This design was run with modified .lib files in place of the original ASAP7 PDK's. Gate delays, capacitances and power were changed (see the excerpt below), so these are not the results of the original ASAP7. The PDK's .lef, .gds and wire RC files are unchanged.

File: config.mk
export PLATFORM = asap7
export DESIGN_NAME = seq_alu
export DESIGN_NICKNAME = d
export VERILOG_FILES = /design/src/rtl/seq_alu.sv
export SDC_FILE = /design/constraint.sdc
export NUM_CORES = 2
export LEC_CHECK = 0
export ABC_CLOCK_PERIOD_IN_PS = 850
export BC_NLDM_LIB_FILES = /design/modified/asap7sc7p5t_AO_RVT_FF_nldm_211120.lib /design/modified/asap7sc7p5t_INVBUF_RVT_FF_nldm_220122.lib /design/modified/asap7sc7p5t_OA_RVT_FF_nldm_211120.lib /design/modified/asap7sc7p5t_SIMPLE_RVT_FF_nldm_211120.lib /design/modified/asap7sc7p5t_SEQ_RVT_FF_nldm_220123.lib
export BUFFER_PORTS_ARGS = -buffer_cell BUFx2_ASAP7_75t_R
export CAP_MARGIN = 40
export CORE_ASPECT_RATIO = 2
export CORE_UTILIZATION = 40
export CORNER = BC
export DETAILED_ROUTE_END_ITERATION = 8
export GPL_TIMING_DRIVEN = 0
export PLACE_DENSITY_LB_ADDON = 0.25
export SYNTH_ARGS = -nofsm -noshare
export SYNTH_HDL_FRONTEND = slang
export SYNTH_SLANG_ARGS = --single-unit
File: constraint.sdc
# times in ps, capacitances in fF
create_clock -name clk -period 850 [get_ports clk]
set_clock_uncertainty 15 [all_clocks]
set_input_delay 85 -clock clk [delete_from_list [all_inputs] [get_ports clk]]
set_output_delay 85 -clock clk [all_outputs]
set_load 5 [all_outputs]
File: src/rtl/seq_alu.sv
// seq_alu: multi-cycle ALU. Logic, shift and add-class ops finish in one
// cycle; signed mul/div iterate one bit per cycle on operand magnitudes,
// then apply sign correction in a final FIX cycle.
module seq_alu #(
  parameter int WIDTH = 32,
  parameter int SHW   = $clog2(WIDTH)
) (
  input  logic                 clk,
  input  logic                 rst_n,
  input  logic                 start,
  input  logic                 abort,
  input  logic [4:0]           opcode,
  input  logic [WIDTH-1:0]     ry,
  input  logic [WIDTH-1:0]     rb,
  input  logic                 branch_flag,
  output logic [2*WIDTH-1:0]   c_out,
  output logic                 busy,
  output logic                 done,
  output logic                 div_zero
);

  localparam logic [4:0] OP_LD   = 5'b00000;
  localparam logic [4:0] OP_LDI  = 5'b00001;
  localparam logic [4:0] OP_ST   = 5'b00010;
  localparam logic [4:0] OP_ADD  = 5'b00011;
  localparam logic [4:0] OP_SUB  = 5'b00100;
  localparam logic [4:0] OP_SHR  = 5'b00101;
  localparam logic [4:0] OP_SHRA = 5'b00110;
  localparam logic [4:0] OP_SHL  = 5'b00111;
  localparam logic [4:0] OP_ROR  = 5'b01000;
  localparam logic [4:0] OP_ROL  = 5'b01001;
  localparam logic [4:0] OP_AND  = 5'b01010;
  localparam logic [4:0] OP_OR   = 5'b01011;
  localparam logic [4:0] OP_ADDI = 5'b01100;
  localparam logic [4:0] OP_ANDI = 5'b01101;
  localparam logic [4:0] OP_ORI  = 5'b01110;
  localparam logic [4:0] OP_MUL  = 5'b01111;
  localparam logic [4:0] OP_DIV  = 5'b10000;
  localparam logic [4:0] OP_NEG  = 5'b10001;
  localparam logic [4:0] OP_NOT  = 5'b10010;
  localparam logic [4:0] OP_BR   = 5'b10011;
  localparam logic [4:0] OP_JR   = 5'b10100;
  localparam logic [4:0] OP_JAL  = 5'b10101;

  localparam logic [SHW-1:0] CNT_LAST = SHW'(WIDTH - 1);

  typedef enum logic [1:0] {
    S_IDLE = 2'b00,
    S_CALC = 2'b01,
    S_FIX  = 2'b10
  } state_t;

  // Single-cycle result; HI is zero for all defined ops, all ones otherwise.
  function automatic logic [2*WIDTH-1:0] alu_single(
    input logic [4:0]       op,
    input logic [WIDTH-1:0] a,
    input logic [WIDTH-1:0] b,
    input logic             bf
  );
    logic [WIDTH-1:0]   res;
    logic [SHW-1:0]     amt;
    logic [2*WIDTH-1:0] dbl;
    logic [2*WIDTH-1:0] rot;
    logic               valid;
    amt   = b[SHW-1:0];
    dbl   = {a, a};
    rot   = '0;
    res   = '0;
    valid = 1'b1;
    case (op)
      OP_LD, OP_LDI, OP_ST, OP_JR,
      OP_ADD, OP_ADDI: res = a + b;
      OP_JAL:          res = a + b + WIDTH'(1);
      OP_SUB:          res = a - b;
      OP_SHR:          res = a >> amt;
      OP_SHRA:         res = $unsigned($signed(a) >>> amt);
      OP_SHL:          res = a << amt;
      OP_ROR: begin
        rot = dbl >> amt;
        res = rot[WIDTH-1:0];
      end
      OP_ROL: begin
        rot = dbl << amt;
        res = rot[2*WIDTH-1:WIDTH];
      end
      OP_AND, OP_ANDI: res = a & b;
      OP_OR, OP_ORI:   res = a | b;
      OP_NEG:          res = WIDTH'(0) - b;
      OP_NOT:          res = ~b;
      OP_BR:           res = bf ? (a + b) : a;
      default:         valid = 1'b0;
    endcase
    if (valid) begin
      alu_single = {{WIDTH{1'b0}}, res};
    end else begin
      alu_single = {(2*WIDTH){1'b1}};
    end
  endfunction

  state_t               state_q, state_d;
  logic [SHW-1:0]       cnt_q, cnt_d;
  logic [WIDTH-1:0]     hi_q, hi_d;      // mul: product high half / div: remainder
  logic [WIDTH-1:0]     lo_q, lo_d;      // mul: multiplier / div: dividend -> quotient
  logic [WIDTH-1:0]     opnd_q, opnd_d;  // mul: multiplicand / div: divisor
  logic                 sign_a_q, sign_a_d;
  logic                 sign_b_q, sign_b_d;
  logic                 is_div_q, is_div_d;
  logic [2*WIDTH-1:0]   c_out_q, c_out_d;
  logic                 busy_q, busy_d;
  logic                 done_q, done_d;
  logic                 div_zero_q, div_zero_d;

  // Magnitudes as unsigned WIDTH bits: 2^(WIDTH-1) is representable exactly.
  logic [WIDTH-1:0]     mag_a_s, mag_b_s;
  logic [WIDTH:0]       mul_sum_s;
  logic [WIDTH-1:0]     div_shift_s, div_diff_s;
  logic                 div_ge_s;
  logic [2*WIDTH-1:0]   prod_s, mul_res_s;
  logic [WIDTH-1:0]     quo_res_s, rem_res_s;

  assign mag_a_s     = ry[WIDTH-1] ? (WIDTH'(0) - ry) : ry;
  assign mag_b_s     = rb[WIDTH-1] ? (WIDTH'(0) - rb) : rb;
  assign mul_sum_s   = {1'b0, hi_q} + (lo_q[0] ? {1'b0, opnd_q} : {(WIDTH+1){1'b0}});
  // Remainder stays below the divisor (<= 2^(WIDTH-1)), so the shifted value fits WIDTH bits.
  assign div_shift_s = {hi_q[WIDTH-2:0], lo_q[WIDTH-1]};
  assign div_ge_s    = (div_shift_s >= opnd_q);
  assign div_diff_s  = div_shift_s - opnd_q;
  assign prod_s      = {hi_q, lo_q};
  assign mul_res_s   = (sign_a_q ^ sign_b_q) ? ((2*WIDTH)'(0) - prod_s) : prod_s;
  assign quo_res_s   = (sign_a_q ^ sign_b_q) ? (WIDTH'(0) - lo_q) : lo_q;
  assign rem_res_s   = sign_a_q ? (WIDTH'(0) - hi_q) : hi_q;

  // Next-state and datapath control for the IDLE/CALC/FIX sequencer.
  always_comb begin
    state_d    = state_q;
    cnt_d      = cnt_q;
    hi_d       = hi_q;
    lo_d       = lo_q;
    opnd_d     = opnd_q;
    sign_a_d   = sign_a_q;
    sign_b_d   = sign_b_q;
    is_div_d   = is_div_q;
    c_out_d    = c_out_q;
    busy_d     = busy_q;
    done_d     = 1'b0;
    div_zero_d = div_zero_q;
    case (state_q)
      S_IDLE: begin
        if (start) begin
          if (opcode == OP_MUL || (opcode == OP_DIV && rb != WIDTH'(0))) begin
            state_d  = S_CALC;
            busy_d   = 1'b1;
            cnt_d    = '0;
            sign_a_d = ry[WIDTH-1];
            sign_b_d = rb[WIDTH-1];
            is_div_d = (opcode == OP_DIV);
            hi_d     = '0;
            if (opcode == OP_DIV) begin
              lo_d   = mag_a_s;
              opnd_d = mag_b_s;
            end else begin
              lo_d   = mag_b_s;
              opnd_d = mag_a_s;
            end
          end else if (opcode == OP_DIV) begin
            // Divide by zero completes immediately with a flagged result.
            c_out_d    = {ry, {WIDTH{1'b1}}};
            div_zero_d = 1'b1;
            done_d     = 1'b1;
          end else begin
            c_out_d    = alu_single(opcode, ry, rb, branch_flag);
            div_zero_d = 1'b0;
            done_d     = 1'b1;
          end
        end else begin
          state_d = S_IDLE;
        end
      end
      S_CALC: begin
        if (abort) begin
          state_d = S_IDLE;
          busy_d  = 1'b0;
        end else begin
          cnt_d = cnt_q + SHW'(1);
          if (is_div_q) begin
            hi_d = div_ge_s ? div_diff_s : div_shift_s;
            lo_d = {lo_q[WIDTH-2:0], div_ge_s};
          end else begin
            hi_d = mul_sum_s[WIDTH:1];
            lo_d = {mul_sum_s[0], lo_q[WIDTH-1:1]};
          end
          if (cnt_q == CNT_LAST) begin
            state_d = S_FIX;
          end else begin
            state_d = S_CALC;
          end
        end
      end
      S_FIX: begin
        state_d = S_IDLE;
        busy_d  = 1'b0;
        if (abort) begin
          done_d = 1'b0;
        end else begin
          if (is_div_q) begin
            c_out_d = {rem_res_s, quo_res_s};
          end else begin
            c_out_d = mul_res_s;
          end
          div_zero_d = 1'b0;
          done_d     = 1'b1;
        end
      end
      default: begin
        state_d = S_IDLE;
        busy_d  = 1'b0;
      end
    endcase
  end

  // State and datapath registers; async reset discards any operation in flight.
  always_ff @(posedge clk or negedge rst_n) begin
    if (!rst_n) begin
      state_q    <= S_IDLE;
      cnt_q      <= '0;
      hi_q       <= '0;
      lo_q       <= '0;
      opnd_q     <= '0;
      sign_a_q   <= 1'b0;
      sign_b_q   <= 1'b0;
      is_div_q   <= 1'b0;
      c_out_q    <= '0;
      busy_q     <= 1'b0;
      done_q     <= 1'b0;
      div_zero_q <= 1'b0;
    end else begin
      state_q    <= state_d;
      cnt_q      <= cnt_d;
      hi_q       <= hi_d;
      lo_q       <= lo_d;
      opnd_q     <= opnd_d;
      sign_a_q   <= sign_a_d;
      sign_b_q   <= sign_b_d;
      is_div_q   <= is_div_d;
      c_out_q    <= c_out_d;
      busy_q     <= busy_d;
      done_q     <= done_d;
      div_zero_q <= div_zero_d;
    end
  end

  assign c_out    = c_out_q;
  assign busy     = busy_q;
  assign done     = done_q;
  assign div_zero = div_zero_q;

endmodule

File: asap7_excerpts/config.mk
# From asap7/config.mk (excerpt)
# The design's config.mk overrides what is set with ?=.
export DONT_USE_CELLS          = *x1p*_ASAP7* *xp*_ASAP7*
export DONT_USE_CELLS          += SDF* ICG*
export PLACE_DENSITY ?= 0.60
export MIN_ROUTING_LAYER       ?= M2
export MIN_CLK_ROUTING_LAYER   ?= M4
export MAX_ROUTING_LAYER       ?= M7
File: asap7_excerpts/tech.lef
# From asap7/lef/asap7_tech_1x_201209.lef (excerpt)
LAYER M1
  TYPE ROUTING ;
  DIRECTION VERTICAL ;
  PITCH 0.036 ;
  WIDTH 0.018 ;
END M1
LAYER M2
  TYPE ROUTING ;
  DIRECTION HORIZONTAL ;
  WIDTH 0.018 ;
  PITCH 0.045 0.036 ;
END M2
LAYER M3
  TYPE ROUTING ;
  DIRECTION VERTICAL ;
  PITCH 0.036 ;
  WIDTH 0.018 ;
END M3
LAYER M4
  TYPE ROUTING ;
  DIRECTION HORIZONTAL ;
  PITCH 0.048 ;
  WIDTH 0.024 ;
END M4
LAYER M5
  TYPE ROUTING ;
  DIRECTION VERTICAL ;
  PITCH 0.048 ;
  WIDTH 0.024 ;
END M5
LAYER M6
  TYPE ROUTING ;
  DIRECTION HORIZONTAL ;
  PITCH 0.064 ;
  WIDTH 0.032 ;
END M6
LAYER M7
  TYPE ROUTING ;
  DIRECTION VERTICAL ;
  PITCH 0.064 ;
  WIDTH 0.032 ;
  TYPE ROUTING ;
  DIRECTION VERTICAL ;
END M7
# From asap7/lef/asap7sc7p5t_28_R_1x_220121a.lef (excerpt)
SITE asap7sc7p5t
  CLASS CORE ;
  SIZE 0.054 BY 0.270 ;
END asap7sc7p5t
File: asap7_excerpts/setRC.tcl
# From asap7/setRC.tcl (excerpt)
# kohm/um and fF/um, for estimates until the routed wires are extracted.
set_layer_rc -layer M2 -resistance 4.62311E-02 -capacitance 1.84542E-01
set_layer_rc -layer M3 -resistance 3.63251E-02 -capacitance 1.53955E-01
set_layer_rc -layer M4 -resistance 2.03083E-02 -capacitance 1.89434E-01
set_layer_rc -layer M5 -resistance 1.93005E-02 -capacitance 1.71593E-01
set_layer_rc -layer M6 -resistance 1.18619E-02 -capacitance 1.76146E-01
set_layer_rc -layer M7 -resistance 1.25311E-02 -capacitance 1.47030E-01
set_wire_rc -signal -resistance 3.23151E-02 -capacitance 1.73323E-01
set_wire_rc -clock -resistance 5.13971E-02 -capacitance 1.44549E-01
File: asap7_excerpts/modified/cells.lib
/* modified .lib: these are not the original PDK's values */
/* Excerpt of the modified library that the flow read. Cells: for some kinds of gate, the type with
   the most instances after synthesis. Some cells of the worst setup path after layout are included.
   Some of that path's arcs have their delay table, with only the index points near the path's slews
   and loads. Of an arc's conditions, only those that set its delay on the path are kept. The other
   tables are samples, cut to their first index points. All files have the units and conditions of
   the first. Everything else is left out. */
/* /design/modified/asap7sc7p5t_AO_RVT_FF_nldm_211120.lib (modified) */
library (asap7sc7p5t_AO_RVT_FF_nldm_211120) {
  delay_model : table_lookup;
  capacitive_load_unit (1,ff);
  leakage_power_unit : "1pW";
  time_unit : "1ps";
  voltage_unit : "1V";
  nom_voltage : 0.77;
  lu_table_template (delay_template_7x7_x1) {
    variable_1 : input_net_transition;
    variable_2 : total_output_net_capacitance;
  }
  power_lut_template (power_template_7x7_x1) {
    variable_1 : input_transition_time;
    variable_2 : total_output_net_capacitance;
  }
  cell (AO21x1_ASAP7_75t_R) {
    area : 0.08748;
    leakage_power () {
      value : 61.5113;
    }
    pin (Y) {
      direction : output;
      function : "(A1 * A2) + (B)";
      max_capacitance : 46.08;
      internal_power () {
        related_pin : "B";
        when : "(!A1 * !A2)";
        rise_power (power_template_7x7_x1) {
          index_1 ("5, 10");
          index_2 ("0.72, 1.44");
          values ( \
            "0.115844, 0.121293", \
            "0.110281, 0.114766" \
          );
        }
      }
    }
    pin (A1) {
      direction : input;
      capacitance : 0.539407;
    }
    pin (A2) {
      direction : input;
      capacitance : 0.551731;
    }
    pin (B) {
      direction : input;
      capacitance : 0.551983;
    }
  }
  cell (AO32x1_ASAP7_75t_R) {
    area : 0.11664;
    pin (Y) {
      direction : output;
      function : "(A1 * A2 * A3) + (B1 * B2)";
      max_capacitance : 46.08;
      timing () {
        related_pin : "B2";
        timing_sense : positive_unate;
        timing_type : combinational;
        when : "(A1 * A2 * !A3 * B1)";
        cell_fall (delay_template_7x7_x1) {
          index_1 ("20, 40");
          index_2 ("2.88, 5.76, 11.52");
          values ( \
            "38.8421, 47.6066, 64.0591", \
            "46.1126, 54.822, 71.413" \
          );
        }
      }
    }
    pin (A1) {
      direction : input;
      capacitance : 0.483662;
    }
    pin (A2) {
      direction : input;
      capacitance : 0.408671;
    }
    pin (A3) {
      direction : input;
      capacitance : 0.45018;
    }
    pin (B1) {
      direction : input;
      capacitance : 0.422741;
    }
    pin (B2) {
      direction : input;
      capacitance : 0.385487;
    }
  }
}
/* /design/modified/asap7sc7p5t_INVBUF_RVT_FF_nldm_220122.lib (modified) */
library (asap7sc7p5t_INVBUF_RVT_FF_nldm_211120) {
  lu_table_template (delay_template_7x7_x1) {
    variable_1 : input_net_transition;
    variable_2 : total_output_net_capacitance;
  }
  cell (BUFx2_ASAP7_75t_R) {
    area : 0.0729;
    leakage_power () {
      value : 84.3692;
    }
    pin (Y) {
      direction : output;
      function : "A";
      max_capacitance : 92.16;
    }
    pin (A) {
      direction : input;
      capacitance : 0.577042;
    }
  }
  cell (BUFx6f_ASAP7_75t_R) {
    area : 0.1458;
    pin (Y) {
      direction : output;
      function : "A";
      max_capacitance : 184.32;
      timing () {
        related_pin : "A";
        timing_sense : positive_unate;
        timing_type : combinational;
        cell_fall (delay_template_7x7_x1) {
          index_1 ("10, 20, 40");
          index_2 ("11.52, 23.04");
          values ( \
            "31.5861, 40.2228", \
            "37.0151, 45.647", \
            "45.2583, 54.0764" \
          );
        }
      }
    }
    pin (A) {
      direction : input;
      capacitance : 1.33316;
    }
  }
  cell (INVx1_ASAP7_75t_R) {
    area : 0.04374;
    leakage_power () {
      value : 32.6162;
    }
    pin (Y) {
      direction : output;
      function : "!A";
      max_capacitance : 46.08;
      timing () {
        related_pin : "A";
        timing_sense : negative_unate;
        timing_type : combinational;
        cell_rise (delay_template_7x7_x1) {
          index_1 ("5, 10, 20");
          index_2 ("0.72, 1.44, 2.88");
          values ( \
            "5.97175, 8.24243, 12.6888", \
            "7.67116, 10.176, 14.6023", \
            "10.0762, 13.4033, 18.6462" \
          );
        }
      }
    }
    pin (A) {
      direction : input;
      capacitance : 0.581159;
    }
  }
}
/* /design/modified/asap7sc7p5t_OA_RVT_FF_nldm_211120.lib (modified) */
library (asap7sc7p5t_OA_RVT_FF_nldm_211120) {
  lu_table_template (delay_template_7x7_x1) {
    variable_1 : input_net_transition;
    variable_2 : total_output_net_capacitance;
  }
  cell (OA211x2_ASAP7_75t_R) {
    area : 0.11664;
    pin (Y) {
      direction : output;
      function : "(A1 * B * C) + (A2 * B * C)";
      max_capacitance : 92.16;
      timing () {
        related_pin : "C";
        timing_sense : positive_unate;
        timing_type : combinational;
        when : "(A1 * A2 * B)";
        cell_fall (delay_template_7x7_x1) {
          index_1 ("40, 80");
          index_2 ("1.44, 2.88, 5.76");
          values ( \
            "37.0937, 39.8721, 44.241", \
            "48.5497, 51.5059, 56.0612" \
          );
        }
      }
    }
    pin (A1) {
      direction : input;
      capacitance : 0.627753;
    }
    pin (A2) {
      direction : input;
      capacitance : 0.661686;
    }
    pin (B) {
      direction : input;
      capacitance : 0.50694;
    }
    pin (C) {
      direction : input;
      capacitance : 0.518823;
    }
  }
  cell (OA21x2_ASAP7_75t_R) {
    area : 0.10206;
    leakage_power () {
      value : 111.289;
    }
    pin (Y) {
      direction : output;
      function : "(A1 * B) + (A2 * B)";
      max_capacitance : 92.16;
    }
    pin (A1) {
      direction : input;
      capacitance : 0.717294;
    }
    pin (A2) {
      direction : input;
      capacitance : 0.752248;
    }
    pin (B) {
      direction : input;
      capacitance : 0.738132;
    }
  }
}
/* /design/modified/asap7sc7p5t_SIMPLE_RVT_FF_nldm_211120.lib (modified) */
library (asap7sc7p5t_SIMPLE_RVT_FF_nldm_250407) {
  lu_table_template (delay_template_7x7) {
    variable_1 : input_net_transition;
    variable_2 : total_output_net_capacitance;
  }
  power_lut_template (power_template_7x7) {
    variable_1 : input_transition_time;
    variable_2 : total_output_net_capacitance;
  }
  cell (AND2x2_ASAP7_75t_R) {
    area : 0.08748;
    cell_leakage_power : 122.462;
    leakage_power () {
      value : 122.462;
    }
    pin (Y) {
      direction : output;
      function : "(A * B)";
      max_capacitance : 92.16;
    }
    pin (A) {
      direction : input;
      capacitance : 0.616424;
    }
    pin (B) {
      direction : input;
      capacitance : 0.628942;
    }
  }
  cell (AND3x1_ASAP7_75t_R) {
    area : 0.08748;
    pin (Y) {
      direction : output;
      function : "(A * B * C)";
      max_capacitance : 46.08;
      timing () {
        related_pin : "B";
        timing_sense : positive_unate;
        timing_type : combinational;
        cell_fall (delay_template_7x7) {
          index_1 ("20, 40");
          index_2 ("0.72, 1.44");
          values ( \
            "17.2871, 19.5395", \
            "21.4608, 23.7962" \
          );
        }
      }
    }
    pin (A) {
      direction : input;
      capacitance : 0.712121;
    }
    pin (B) {
      direction : input;
      capacitance : 0.667567;
    }
    pin (C) {
      direction : input;
      capacitance : 0.703505;
    }
  }
  cell (MAJx2_ASAP7_75t_R) {
    area : 0.13122;
    cell_leakage_power : 160.183;
    leakage_power () {
      value : 160.183;
    }
    pin (Y) {
      direction : output;
      function : "(A * B) + (A * C) + (B * C)";
      max_capacitance : 92.16;
      timing () {
        related_pin : "A";
        timing_sense : positive_unate;
        timing_type : combinational;
        cell_rise (delay_template_7x7) {
          index_1 ("5, 10, 20");
          index_2 ("1.44, 2.88");
          values ( \
            "17.0807, 19.7233", \
            "18.5652, 21.2038", \
            "21.5018, 24.1325" \
          );
        }
      }
    }
    pin (A) {
      direction : input;
      capacitance : 0.587479;
    }
    pin (B) {
      direction : input;
      capacitance : 1.11312;
    }
    pin (C) {
      direction : input;
      capacitance : 0.958583;
    }
  }
  cell (NAND2x1_ASAP7_75t_R) {
    area : 0.08748;
    cell_leakage_power : 98.5808;
    leakage_power () {
      value : 98.5808;
    }
    pin (Y) {
      direction : output;
      function : "(!A) + (!B)";
      max_capacitance : 46.08;
      timing () {
        related_pin : "A";
        timing_sense : negative_unate;
        timing_type : combinational;
        cell_rise (delay_template_7x7) {
          index_1 ("5, 10");
          index_2 ("0.72, 1.44, 2.88");
          values ( \
            "12.2528, 15.4164, 21.5659", \
            "14.8425, 18.025, 24.2163" \
          );
        }
      }
    }
    pin (A) {
      direction : input;
      capacitance : 0.949502;
    }
    pin (B) {
      direction : input;
      capacitance : 0.950884;
    }
  }
  cell (NOR2x1_ASAP7_75t_R) {
    area : 0.08748;
    cell_leakage_power : 30.2761;
    leakage_power () {
      value : 30.2761;
    }
    pin (Y) {
      direction : output;
      function : "(!A * !B)";
      max_capacitance : 46.08;
      timing () {
        related_pin : "A";
        timing_sense : negative_unate;
        timing_type : combinational;
        cell_rise (delay_template_7x7) {
          index_1 ("5, 10, 20");
          index_2 ("0.72, 1.44, 2.88");
          values ( \
            "8.92376, 11.4083, 16.2677", \
            "10.5267, 13.0905, 17.9742", \
            "12.5917, 15.6485, 21.0751" \
          );
        }
      }
    }
    pin (A) {
      direction : input;
      capacitance : 1.28554;
    }
    pin (B) {
      direction : input;
      capacitance : 1.30294;
    }
  }
  cell (OR3x1_ASAP7_75t_R) {
    area : 0.08748;
    cell_leakage_power : 82.2716;
    leakage_power () {
      value : 82.2716;
    }
    pin (Y) {
      direction : output;
      function : "(A) + (B) + (C)";
      max_capacitance : 46.08;
    }
    pin (A) {
      direction : input;
      capacitance : 0.790971;
    }
    pin (B) {
      direction : input;
      capacitance : 0.741956;
    }
    pin (C) {
      direction : input;
      capacitance : 0.781984;
    }
  }
  cell (OR5x1_ASAP7_75t_R) {
    area : 0.11664;
    pin (Y) {
      direction : output;
      function : "(A) + (B) + (C) + (D) + (E)";
      max_capacitance : 46.08;
      timing () {
        related_pin : "D";
        timing_sense : positive_unate;
        timing_type : combinational;
        cell_fall (delay_template_7x7) {
          index_1 ("20, 40, 80, 160");
          index_2 ("0.72, 1.44, 2.88, 5.76");
          values ( \
            "57.7956, 63.2592, 72.1015, 86.7305", \
            "62.5944, 68.1077, 76.9989, 91.6413", \
            "69.1584, 74.8425, 84.0638, 99.0889", \
            "79.7562, 85.7157, 95.2624, 110.631" \
          );
        }
      }
    }
    pin (A) {
      direction : input;
      capacitance : 0.686481;
    }
    pin (B) {
      direction : input;
      capacitance : 0.632198;
    }
    pin (C) {
      direction : input;
      capacitance : 0.629774;
    }
    pin (D) {
      direction : input;
      capacitance : 0.630265;
    }
    pin (E) {
      direction : input;
      capacitance : 0.679595;
    }
  }
  cell (OR5x2_ASAP7_75t_R) {
    area : 0.13122;
    pin (Y) {
      direction : output;
      function : "(A) + (B) + (C) + (D) + (E)";
      max_capacitance : 92.16;
      timing () {
        related_pin : "B";
        timing_sense : positive_unate;
        timing_type : combinational;
        cell_fall (delay_template_7x7) {
          index_1 ("40, 80");
          index_2 ("2.88, 5.76");
          values ( \
            "78.9353, 88.7491", \
            "91.806, 101.874" \
          );
        }
      }
    }
    pin (A) {
      direction : input;
      capacitance : 0.686388;
    }
    pin (B) {
      direction : input;
      capacitance : 0.632277;
    }
    pin (C) {
      direction : input;
      capacitance : 0.62987;
    }
    pin (D) {
      direction : input;
      capacitance : 0.62972;
    }
    pin (E) {
      direction : input;
      capacitance : 0.680508;
    }
  }
  cell (TIEHIx1_ASAP7_75t_R) {
    area : 0.04374;
    cell_leakage_power : 0.691877;
    leakage_power () {
      value : 0.691877;
    }
    pin (H) {
      direction : output;
      function : "1";
    }
  }
  cell (XNOR2x2_ASAP7_75t_R) {
    area : 0.16038;
    cell_leakage_power : 183.694;
    leakage_power () {
      value : 183.694;
    }
    pin (Y) {
      direction : output;
      function : "(A * B) + (!A * !B)";
      max_capacitance : 92.16;
      timing () {
        related_pin : "A";
        timing_sense : non_unate;
        timing_type : combinational;
        cell_rise (delay_template_7x7) {
          index_1 ("5, 10");
          index_2 ("1.44, 2.88");
          values ( \
            "22.8088, 25.303", \
            "24.0798, 26.5799" \
          );
        }
      }
      internal_power () {
        related_pin : "B";
        rise_power (power_template_7x7) {
          index_1 ("5, 10");
          index_2 ("1.44, 2.88, 5.76");
          values ( \
            "0.999383, 1.01515, 1.02854", \
            "0.989836, 1.00466, 1.01887" \
          );
        }
      }
    }
    pin (A) {
      direction : input;
      capacitance : 1.34198;
    }
    pin (B) {
      direction : input;
      capacitance : 1.25778;
    }
  }
}
/* /design/modified/asap7sc7p5t_SEQ_RVT_FF_nldm_220123.lib (modified) */
library (asap7sc7p5t_SEQ_RVT_FF_nldm_220123) {
  lu_table_template (delay_template_7x7) {
    variable_1 : input_net_transition;
    variable_2 : total_output_net_capacitance;
  }
  power_lut_template (passive_power_template_7x1) {
    variable_1 : input_transition_time;
  }
  cell (DFFASRHQNx1_ASAP7_75t_R) {
    area : 0.37908;
    leakage_power () {
      value : 263.126;
    }
    pin (QN) {
      direction : output;
      function : "IQN";
      max_capacitance : 46.08;
      timing () {
        related_pin : "CLK";
        timing_sense : non_unate;
        timing_type : rising_edge;
        cell_rise (delay_template_7x7) {
          index_1 ("5, 10, 20");
          index_2 ("0.72, 1.44, 2.88");
          values ( \
            "63.9129, 70.0231, 80.1083", \
            "66.5341, 72.6617, 82.7518", \
            "71.2186, 77.3469, 87.4361" \
          );
        }
      }
    }
    pin (CLK) {
      direction : input;
      capacitance : 0.588688;
      internal_power () {
        when : "(!D * !RESETN * !SETN * !QN)";
        rise_power (passive_power_template_7x1) {
          index_1 ("5, 10");
          values ( \
            "0.304395, 0.299991" \
          );
        }
      }
    }
    pin (D) {
      direction : input;
      capacitance : 0.729412;
    }
    pin (RESETN) {
      direction : input;
      capacitance : 0.939404;
    }
    pin (SETN) {
      direction : input;
      capacitance : 1.36242;
    }
    ff (IQN,IQNN) {
      clear : "!SETN";
      clocked_on : "CLK";
      next_state : "!D";
      preset : "!RESETN";
    }
  }
}
# results with the modified .lib
After elaboration in Yosys (flattened, before gate mapping):

Cells that the tools add are included.

* register bits: 173
* word-level logic and storage cells: 134
* input port bits: 74

* magnitude comparators: 1
* add/sub/neg operators: 11
* bitwise logic cells: 4
* multiplexer cells: 55
* equal/unequal tests: 31
* shift operators: 5
* reduce and logical (&&, ||, !) cells: 15

Operator list (number)
* 2-to-1 mux 32 bit: 17
* 2-to-1 mux 64 bit: 7
* one-hot mux 32 bit (13 select lines): 1
* one-hot mux 32 bit (2 select lines): 2
* one-hot mux 64 bit (2 select lines): 1
* subtractor 1 x 32 -> 32 bit, first input constant: 4
* << shifter 64 x 5 -> 64 bit: 1
* right shift 64 x 5 -> 32 bit: 1
* subtractor 1 x 64 -> 64 bit, first input constant: 1
* subtractor 32 bit: 2
* == test 5 x 4 -> 1 bit, second input constant: 8
* == test 5 bit, second input constant: 7
* adder 32 x 32 -> 33 bit: 1
* adder 32 x 1 -> 32 bit, second input constant: 1
* adder 32 bit: 1
* AND 32 bit: 1
* >= comparator 32 bit: 1
* inverter 32 bit: 1
* OR 32 bit: 1
* nonzero test 32 bit: 1
* << shifter 32 x 5 -> 32 bit: 1
* right shift 32 x 5 -> 32 bit: 1
* >>> shifter 32 x 5 -> 32 bit: 1
* == test 5 x 3 -> 1 bit, second input constant: 4
* other kinds (24): 55

Longest topological paths before layout:

* word-level depth: 12
* gate-level depth with buffers: 20
* mapped depth without buffers: 15

Worst setup path before layout:

No wires, ideal clock.

* path kind: register to register
* start: reg lo_q[0]
* end: reg hi_q[31]
* cell stages (with the launch flop): 21
* setup time: 25.9 ps
* arrival: 768.3 ps
* path slack: 40.8 ps
* buffers on the path: 6
* period minus slack after synthesis: 809.2 ps
* cells stage by stage: DFFASRHQNx1 -> BUFx2 -> BUFx2 -> BUFx2 -> BUFx2 -> BUFx2 -> OR2x2 -> FAx1 -> INVx1 -> OR4x1 -> OA21x2 -> AO211x2 -> AO31x2 -> AO21x1 -> AO21x1 -> AO21x1 -> OAI22x1 -> AND3x1 -> OA21x2 -> AO32x1 -> BUFx2

* word-level cells in the longest chain between the ends: 5

Ends and longest elaborated chain
* from (decl): RTL line 103 `logic [WIDTH-1:0] lo_q, lo_d;`
* from (signal assigned): RTL line 240 `lo_q <= lo_d;`
* 2-to-1 mux 32 bit: RTL line 123 `assign mul_sum_s = {1'b0, hi_q} + (lo_q[0] ? {1'b0, opnd_q} : {(WIDTH+1){1'b0}});`
* adder 32 x 32 -> 33 bit: RTL line 123
* 2-to-1 mux 32 bit: RTL line 185 `if (is_div_q) begin`
* 2-to-1 mux 32 bit: RTL line 180 `if (abort) begin`
* one-hot mux 32 bit (2 select lines): RTL line 147 `case (state_q)`
* to (signal assigned): RTL line 239 `hi_q <= hi_d;`
* to (decl): RTL line 102 `logic [WIDTH-1:0] hi_q, hi_d;`

Every way passes these cells. The select of a mux whose other input is x is not followed.
A chain may end at the register's enable or synchronous reset.

Worst setup path in the final report:

* start: in rb[1]
* end: reg lo_q[20]

* word-level cells in the longest chain between the ends: 6
* elaborated cells on any way between the ends: 11
* those cells by class: add/sub: 1; eq/ne: 1; mux: 5; reduce/logical: 4

Ends and longest elaborated chain
* from (decl): RTL line 14 `input logic [WIDTH-1:0] rb,`
* subtractor 1 x 32 -> 32 bit: RTL line 122 `assign mag_b_s = rb[WIDTH-1] ? (WIDTH'(0) - rb) : rb;`
* 2-to-1 mux 32 bit: RTL line 122
* 2-to-1 mux 32 bit: RTL line 158 `if (opcode == OP_DIV) begin`
* 2-to-1 mux 32 bit: RTL line 150 `if (opcode == OP_MUL || (opcode == OP_DIV && rb != WIDTH'(0))) begin`
* 2-to-1 mux 32 bit: RTL line 149 `if (start) begin`
* one-hot mux 32 bit (2 select lines): RTL line 147

Parallel ways exist; a longest one is shown, timed or not. The select of a mux whose other input is x is not followed.

The excerpt's cells in the synthesized netlist:

Instances and area
* AO21x1: number 516, total area 45.140 um^2
* AND2x2: number 368, total area 32.193 um^2
* BUFx2: number 368, total area 26.827 um^2
* XNOR2x2: number 327, total area 52.444 um^2
* OA21x2: number 311, total area 31.741 um^2
* OA211x2: number 280, total area 32.659 um^2
* INVx1: number 262, total area 11.460 um^2
* NAND2x1: number 226, total area 19.770 um^2
* OR3x1: number 179, total area 15.659 um^2
* DFFASRHQNx1: number 173, total area 65.581 um^2
* AND3x1: number 135, total area 11.810 um^2
* NOR2x1: number 119, total area 10.410 um^2
* MAJx2: number 67, total area 8.792 um^2
* AO32x1: number 32, total area 3.732 um^2
* OR5x1: number 21, total area 2.449 um^2
* BUFx6f: number 5, total area 0.729 um^2
* TIEHIx1: number 1, total area 0.044 um^2
* types not in the excerpt (29): number 756, total area 97.671 um^2
* total: number 4146, total area 469.112 um^2

Cell delays on the worst setup path of the routed design:

With extracted wires. A load is pins plus wire; the timer also models wire resistance, so a delay can differ from the table's value at that load.

* path kind: input to register
* input arrival: 85.0 ps

Arc by arc
* BUFx2: arc A->Y, edge in and out fall->fall, input wire delay 0.1 ps, input slew 0.2 ps, fanout 3, output load 5.80 fF, arc delay 31.1 ps, output arrival 116.2 ps
* BUFx3: arc A->Y, edge in and out fall->fall, input wire delay 0.6 ps, input slew 32.8 ps, fanout 8, output load 7.46 fF, arc delay 44.9 ps, output arrival 161.7 ps
* OR5x2: arc A->Y, edge in and out fall->fall, input wire delay 0.6 ps, input slew 30.8 ps, fanout 4, output load 5.30 fF, arc delay 79.9 ps, output arrival 242.2 ps
* OR5x2: arc B->Y, edge in and out fall->fall, input wire delay 0.8 ps, input slew 44.2 ps, fanout 3, output load 3.79 fF, arc delay 83.0 ps, output arrival 326.1 ps
* OR5x1: arc D->Y, edge in and out fall->fall, input wire delay 1.1 ps, input slew 36.4 ps, fanout 1, output load 1.38 fF, arc delay 66.8 ps, output arrival 393.9 ps
* BUFx6f: arc A->Y, edge in and out fall->fall, input wire delay 0.1 ps, input slew 26.1 ps, fanout 10, output load 12.92 fF, arc delay 37.8 ps, output arrival 431.8 ps
* OR5x1: arc D->Y, edge in and out fall->fall, input wire delay 6.1 ps, input slew 34.4 ps, fanout 4, output load 5.29 fF, arc delay 87.0 ps, output arrival 525.0 ps
* OR5x1: arc D->Y, edge in and out fall->fall, input wire delay 1.9 ps, input slew 63.7 ps, fanout 1, output load 1.13 fF, arc delay 69.6 ps, output arrival 596.5 ps
* AO32x1: arc B2->Y, edge in and out fall->fall, input wire delay 0.2 ps, input slew 24.5 ps, fanout 4, output load 4.76 fF, arc delay 45.3 ps, output arrival 642.0 ps
* AND3x1: arc B->Y, edge in and out fall->fall, input wire delay 1.8 ps, input slew 36.7 ps, fanout 1, output load 0.83 fF, arc delay 21.1 ps, output arrival 664.9 ps
* BUFx2: arc A->Y, edge in and out fall->fall, input wire delay 0.1 ps, input slew 8.3 ps, fanout 7, output load 8.85 fF, arc delay 41.7 ps, output arrival 706.7 ps
* OR2x2: arc A->Y, edge in and out fall->fall, input wire delay 1.9 ps, input slew 48.0 ps, fanout 1, output load 0.71 fF, arc delay 39.8 ps, output arrival 748.5 ps
* BUFx3: arc A->Y, edge in and out fall->fall, input wire delay 0.0 ps, input slew 14.1 ps, fanout 9, output load 9.20 fF, arc delay 38.4 ps, output arrival 786.9 ps
* BUFx2: arc A->Y, edge in and out fall->fall, input wire delay 0.8 ps, input slew 35.6 ps, fanout 10, output load 8.36 fF, arc delay 54.7 ps, output arrival 842.5 ps
* OA211x2: arc C->Y, edge in and out fall->fall, input wire delay 1.8 ps, input slew 46.0 ps, fanout 1, output load 1.41 fF, arc delay 38.7 ps, output arrival 883.0 ps
* AOI21x1: arc B->Y, edge in and out fall->rise, input wire delay 0.2 ps, input slew 10.9 ps, fanout 1, output load 0.80 fF, arc delay 11.5 ps, output arrival 894.6 ps

* arrival: 894.6 ps
* required time: 909.0 ps
* path slack: 14.4 ps

# results with the modified .lib
==> flow_metrics.tcl <==
set metrics [dict create \
    outcome "finished, final reports clean" \
    finalSetupViolCount 0 \
    final-hold-violation-count 0 \
    floorplan.initialDensity 0.4021 \
    cts.htree.levels 4 \
    grt_first_pass_wirelength_um 25880 \
    r2r_setup_slack_ps 33 \
    layout_cell_share_with_drive_strength_beyond_1 0.4762 \
    maxSlewViolCount 0 \
    yosys_warnings 1 \
    placement.cell_area_sq_um 496.7 \
    cts_buffer_depth 2 \
    numPlacedInstances 4797 \
    rows 179 \
    placeableCoreArea_sq_um 1167 \
    p_sw_mw 1.560 \
    dr.pass1.iters 5 \
    worstReg2RegEnd "hi_q[31]" \
    grt_max_degree 60 \
    fin_crit_sh 0.9831 \
    cts_tree "built" \
    place_congestion 0.7494 \
    class_of_the_most_critical_hold_timing_path "input pin to register" \
    die_width_um 26.22 \
    ys.flop_type "DFFASRHQNx1_ASAP7_75t_R" \
    netSwitchingFraction 0.4501 \
    unrepaired_setup_endpoints_after_global_routing "no" \
    design.die.area_sq_um 1322 \
    drt-vias-per-instance 9.633 \
    detailedPlacementHpwl_um 15470 \
    final_cell_area_sq_um 509.7 \
    path_class "input pin to register" \
    maximum_net_fanout_on_the_critical_path 10 \
    wl_m4_um 3162 \
    worst_skew_pair.late_latency_ps 109 \
    number_of_buffers_added_by_the_clock_tree_synthesis_step 17 \
    maxSlewHeadroom 0.3453 \
    num-nets-final 4538 \
    detailroute.wirelength.m3_um 8927 \
    io_pins 141 \
    syn-mean-instance-area_sq_um 0.1131 \
    holdPathEnd "busy" \
    p_comb_frac 0.717 \
    m2Wirelength_um 6160 \
    grt_use_total 0.1671 \
    port_buffers 118 \
    synth.ff_latch_count 173 \
    leakage_nw 368.0 \
    power.density_nw_per_um2 6802 \
    worst_setup_path_start_kind "input pin" \
    post-layout-total-power_mw 3.467 \
    internal_pwr_total_mw 1.906 \
    first_global_vias 37240 \
    worst_slew_pin_slew_ps 209.5 \
    worst_hold_startpoint "start" \
    route.vias.total 46540 \
    worst_ir_drop_vdd_mv 2.804 \
    max_freq_mhz 1197 \
    cp-end-kind "register" \
    timing.final.crit_period_ps 835.6 \
    share_of_async_settable_or_async_resettable_flops_after_synthesis 1.000 \
    worst-endpoint-required_ps 909 \
    netlist_area_sq_um 469.1 \
    seq_area_frac_synth 0.1398 \
    r2r_start "lo_q[0]" \
    maxCapViolCount 0 \
    detailedRoute.firstIterationViolations 1343 \
    ff2ff_path_depth 18 \
    clock_sink_count 173 \
    detail_route.drc_violations 0 \
    stdcell_count 4831 \
    height_of_the_die_um 50.43 \
    grt_remaining_overflow 0 \
    sequentialPowerShare 0.122 \
    layout_overhead_on_the_synthesized_area_pct 8.659 \
    insertedDiodeCount 0 \
    cts.clk_slew.worst_paths_ps 27 \
    postRouteWirelength_um 19190 \
    arrival_ps 895 \
    timing.hold.worst_path_depth 4 \
    synth_cell_types 46 \
    gate_count_after_technology_mapping 4146 \
    final_antenna_net_count 0 \
    power.share.clock 0.161 \
    root_buffer "BUFx16f_ASAP7_75t_R" \
    drt-wirelength-per-cell_um 3.973 \
]
## worst max-delay path, cell delays in order
cell                 delay [ps]
BUFx2_ASAP7_75t_R            31
BUFx3_ASAP7_75t_R            45
OR5x2_ASAP7_75t_R            80
OR5x2_ASAP7_75t_R            83
OR5x1_ASAP7_75t_R            67
BUFx6f_ASAP7_75t_R           38
OR5x1_ASAP7_75t_R            87
OR5x1_ASAP7_75t_R            70
AO32x1_ASAP7_75t_R           45
AND3x1_ASAP7_75t_R           21
BUFx2_ASAP7_75t_R            42
OR2x2_ASAP7_75t_R            40
BUFx3_ASAP7_75t_R            38
BUFx2_ASAP7_75t_R            55
OA211x2_ASAP7_75t_R          39
AOI21x1_ASAP7_75t_R          11
## Yosys cell counts (all sizes together) (16+ instances only)
cell	number	share of area
AO32	32	0.0080
NOR2	119	0.022
AO22	54	0.015
OR4	36	0.0078
DFFASRHQN	173	0.14
MAJ	67	0.019
XNOR2	327	0.11
BUF	379	0.060
AOI22	16	0.0050
OAI21	70	0.017
OR2	115	0.021
AO221	82	0.025
AND2	368	0.069
AOI21	102	0.025
OA211	280	0.070
AOI211	22	0.0082
AND4	53	0.012
OA22	24	0.0075
XOR2	62	0.021
OR5	21	0.0052
AO21	516	0.096
NAND2	228	0.043
OA21	311	0.068
OR3	179	0.033
AND3	135	0.025
AND5	25	0.0062
INV	263	0.025
## routing by layer
metal  share of wire  track usage  vias to the layer above
M7            0.0013     0.001660                        -
M6            0.0020    0.0005228                       14
M5             0.046      0.04644                       53
M3              0.47       0.3297                     5221
M4              0.16      0.06649                      672
M2              0.32       0.3739                    25330
M1                 -            -                    15240
## flip-flops by register name, summed over array words and instances (netlist names)
register and count:
opnd_q 32, lo_q 32, c_out 64, cnt_q 5
hi_q 32, state_q 2, is_div_q 1, div_zero 1
done 1, busy 1, sign_a_q 1, sign_b_q 1
## area by class of cell
class | instances | area [sq um]
Sequential cell | 173 | 65.58
Tie cell | 173 | 7.567
Buffer | 377 | 28.17
Clock buffer | 17 | 7.319
Timing Repair Buffer | 125 | 9.987
Clock inverter | 15 | 5.351
Fill cell | 6098 | 656.9
Multi-Input combinational cell | 3330 | 363.8
Inverter | 263 | 11.55
Tap cell | 358 | 10.44
## repair_timing
| item | in CTS | in global routing |
|---|---|---|
| hold buffers | 2 | 0 |
| endpoints found under the hold margin | 29 | 0 |
| setup buffers | 0 | 2 |
| pin swaps | 0 | 1 |
| resized for setup | 4 | 3 |
| endpoints found under the setup margin | 39 | 77 |
## worst max-delay path by stage
stage | cells past startpoint | slack [ps] | from | to
after CTS | 16 | 3 | rb[1] | lo_q[20]
final | 16 | 14 | rb[1] | lo_q[20]
after global routing | 16 | 4 | rb[1] | lo_q[18]
after detailed placement | 15 | -127 | rb[1] | lo_q[9]
after global placement | 15 | -127 | rb[1] | lo_q[11]
after floorplan | 20 | 41 | lo_q[0] | hi_q[31]
## cell usage in the layout, fill, tap and decap left out, types with 115 or more instances in the layout
cell type / synthesis / layout
DFFASRHQNx1_ASAP7_75t_R: 173 / 173
BUFx2_ASAP7_75t_R: 368 / 481
NOR2x1_ASAP7_75t_R: 119 / 118
XNOR2x2_ASAP7_75t_R: 327 / 327
OA211x2_ASAP7_75t_R: 280 / 280
OR2x2_ASAP7_75t_R: 115 / 115
OA21x2_ASAP7_75t_R: 311 / 311
AND2x2_ASAP7_75t_R: 368 / 368
NAND2x1_ASAP7_75t_R: 226 / 226
INVx1_ASAP7_75t_R: 262 / 262
AO21x1_ASAP7_75t_R: 516 / 516
OR3x1_ASAP7_75t_R: 179 / 179
AND3x1_ASAP7_75t_R: 135 / 135
TIEHIx1_ASAP7_75t_R: 1 / 173
## power groups by stage
stage / clock network (mW) / registers (mW) / logic (mW)
4_1_cts: 0.561 / 0.422 / 2.44
3_3_place_gp: 0 / 0.435 / 2.43
6_report: 0.558 / 0.423 / 2.49
2_1_floorplan: 0 / 0.419 / 2.09
3_5_place_dp: 0 / 0.430 / 2.44
5_1_grt: 0.572 / 0.428 / 2.53
## stage by stage
stage	setup slack (ps)	hold slack (ps)	TNS, ps	util
3_5_place_dp	-126.8	48.35	-15462	0.4258
5_1_grt	3.796	6.945	0	0.4369
2_1_floorplan	40.79	40.76	0	-
4_1_cts	3.140	4.929	0	0.4367
3_3_place_gp	-127.2	47.75	-15523	0.4249
6_report	14.36	10.62	0	0.4369
## kinds of logic (layout without fill, tap and decap cells)
group,after synthesis,in the layout,share of synthesized area
buffers and inverters,642,797,0.08485
xor gates and xnor gates,389,389,0.1330
DFF,173,173,0.1398
other,1,173,0.00009324
AOI/OAI and AO/OA,1563,1563,0.3678
adders and majority gates,71,71,0.02048
and+or+nand+nor,1307,1307,0.2540
Power figures use the tool's default switching activity.
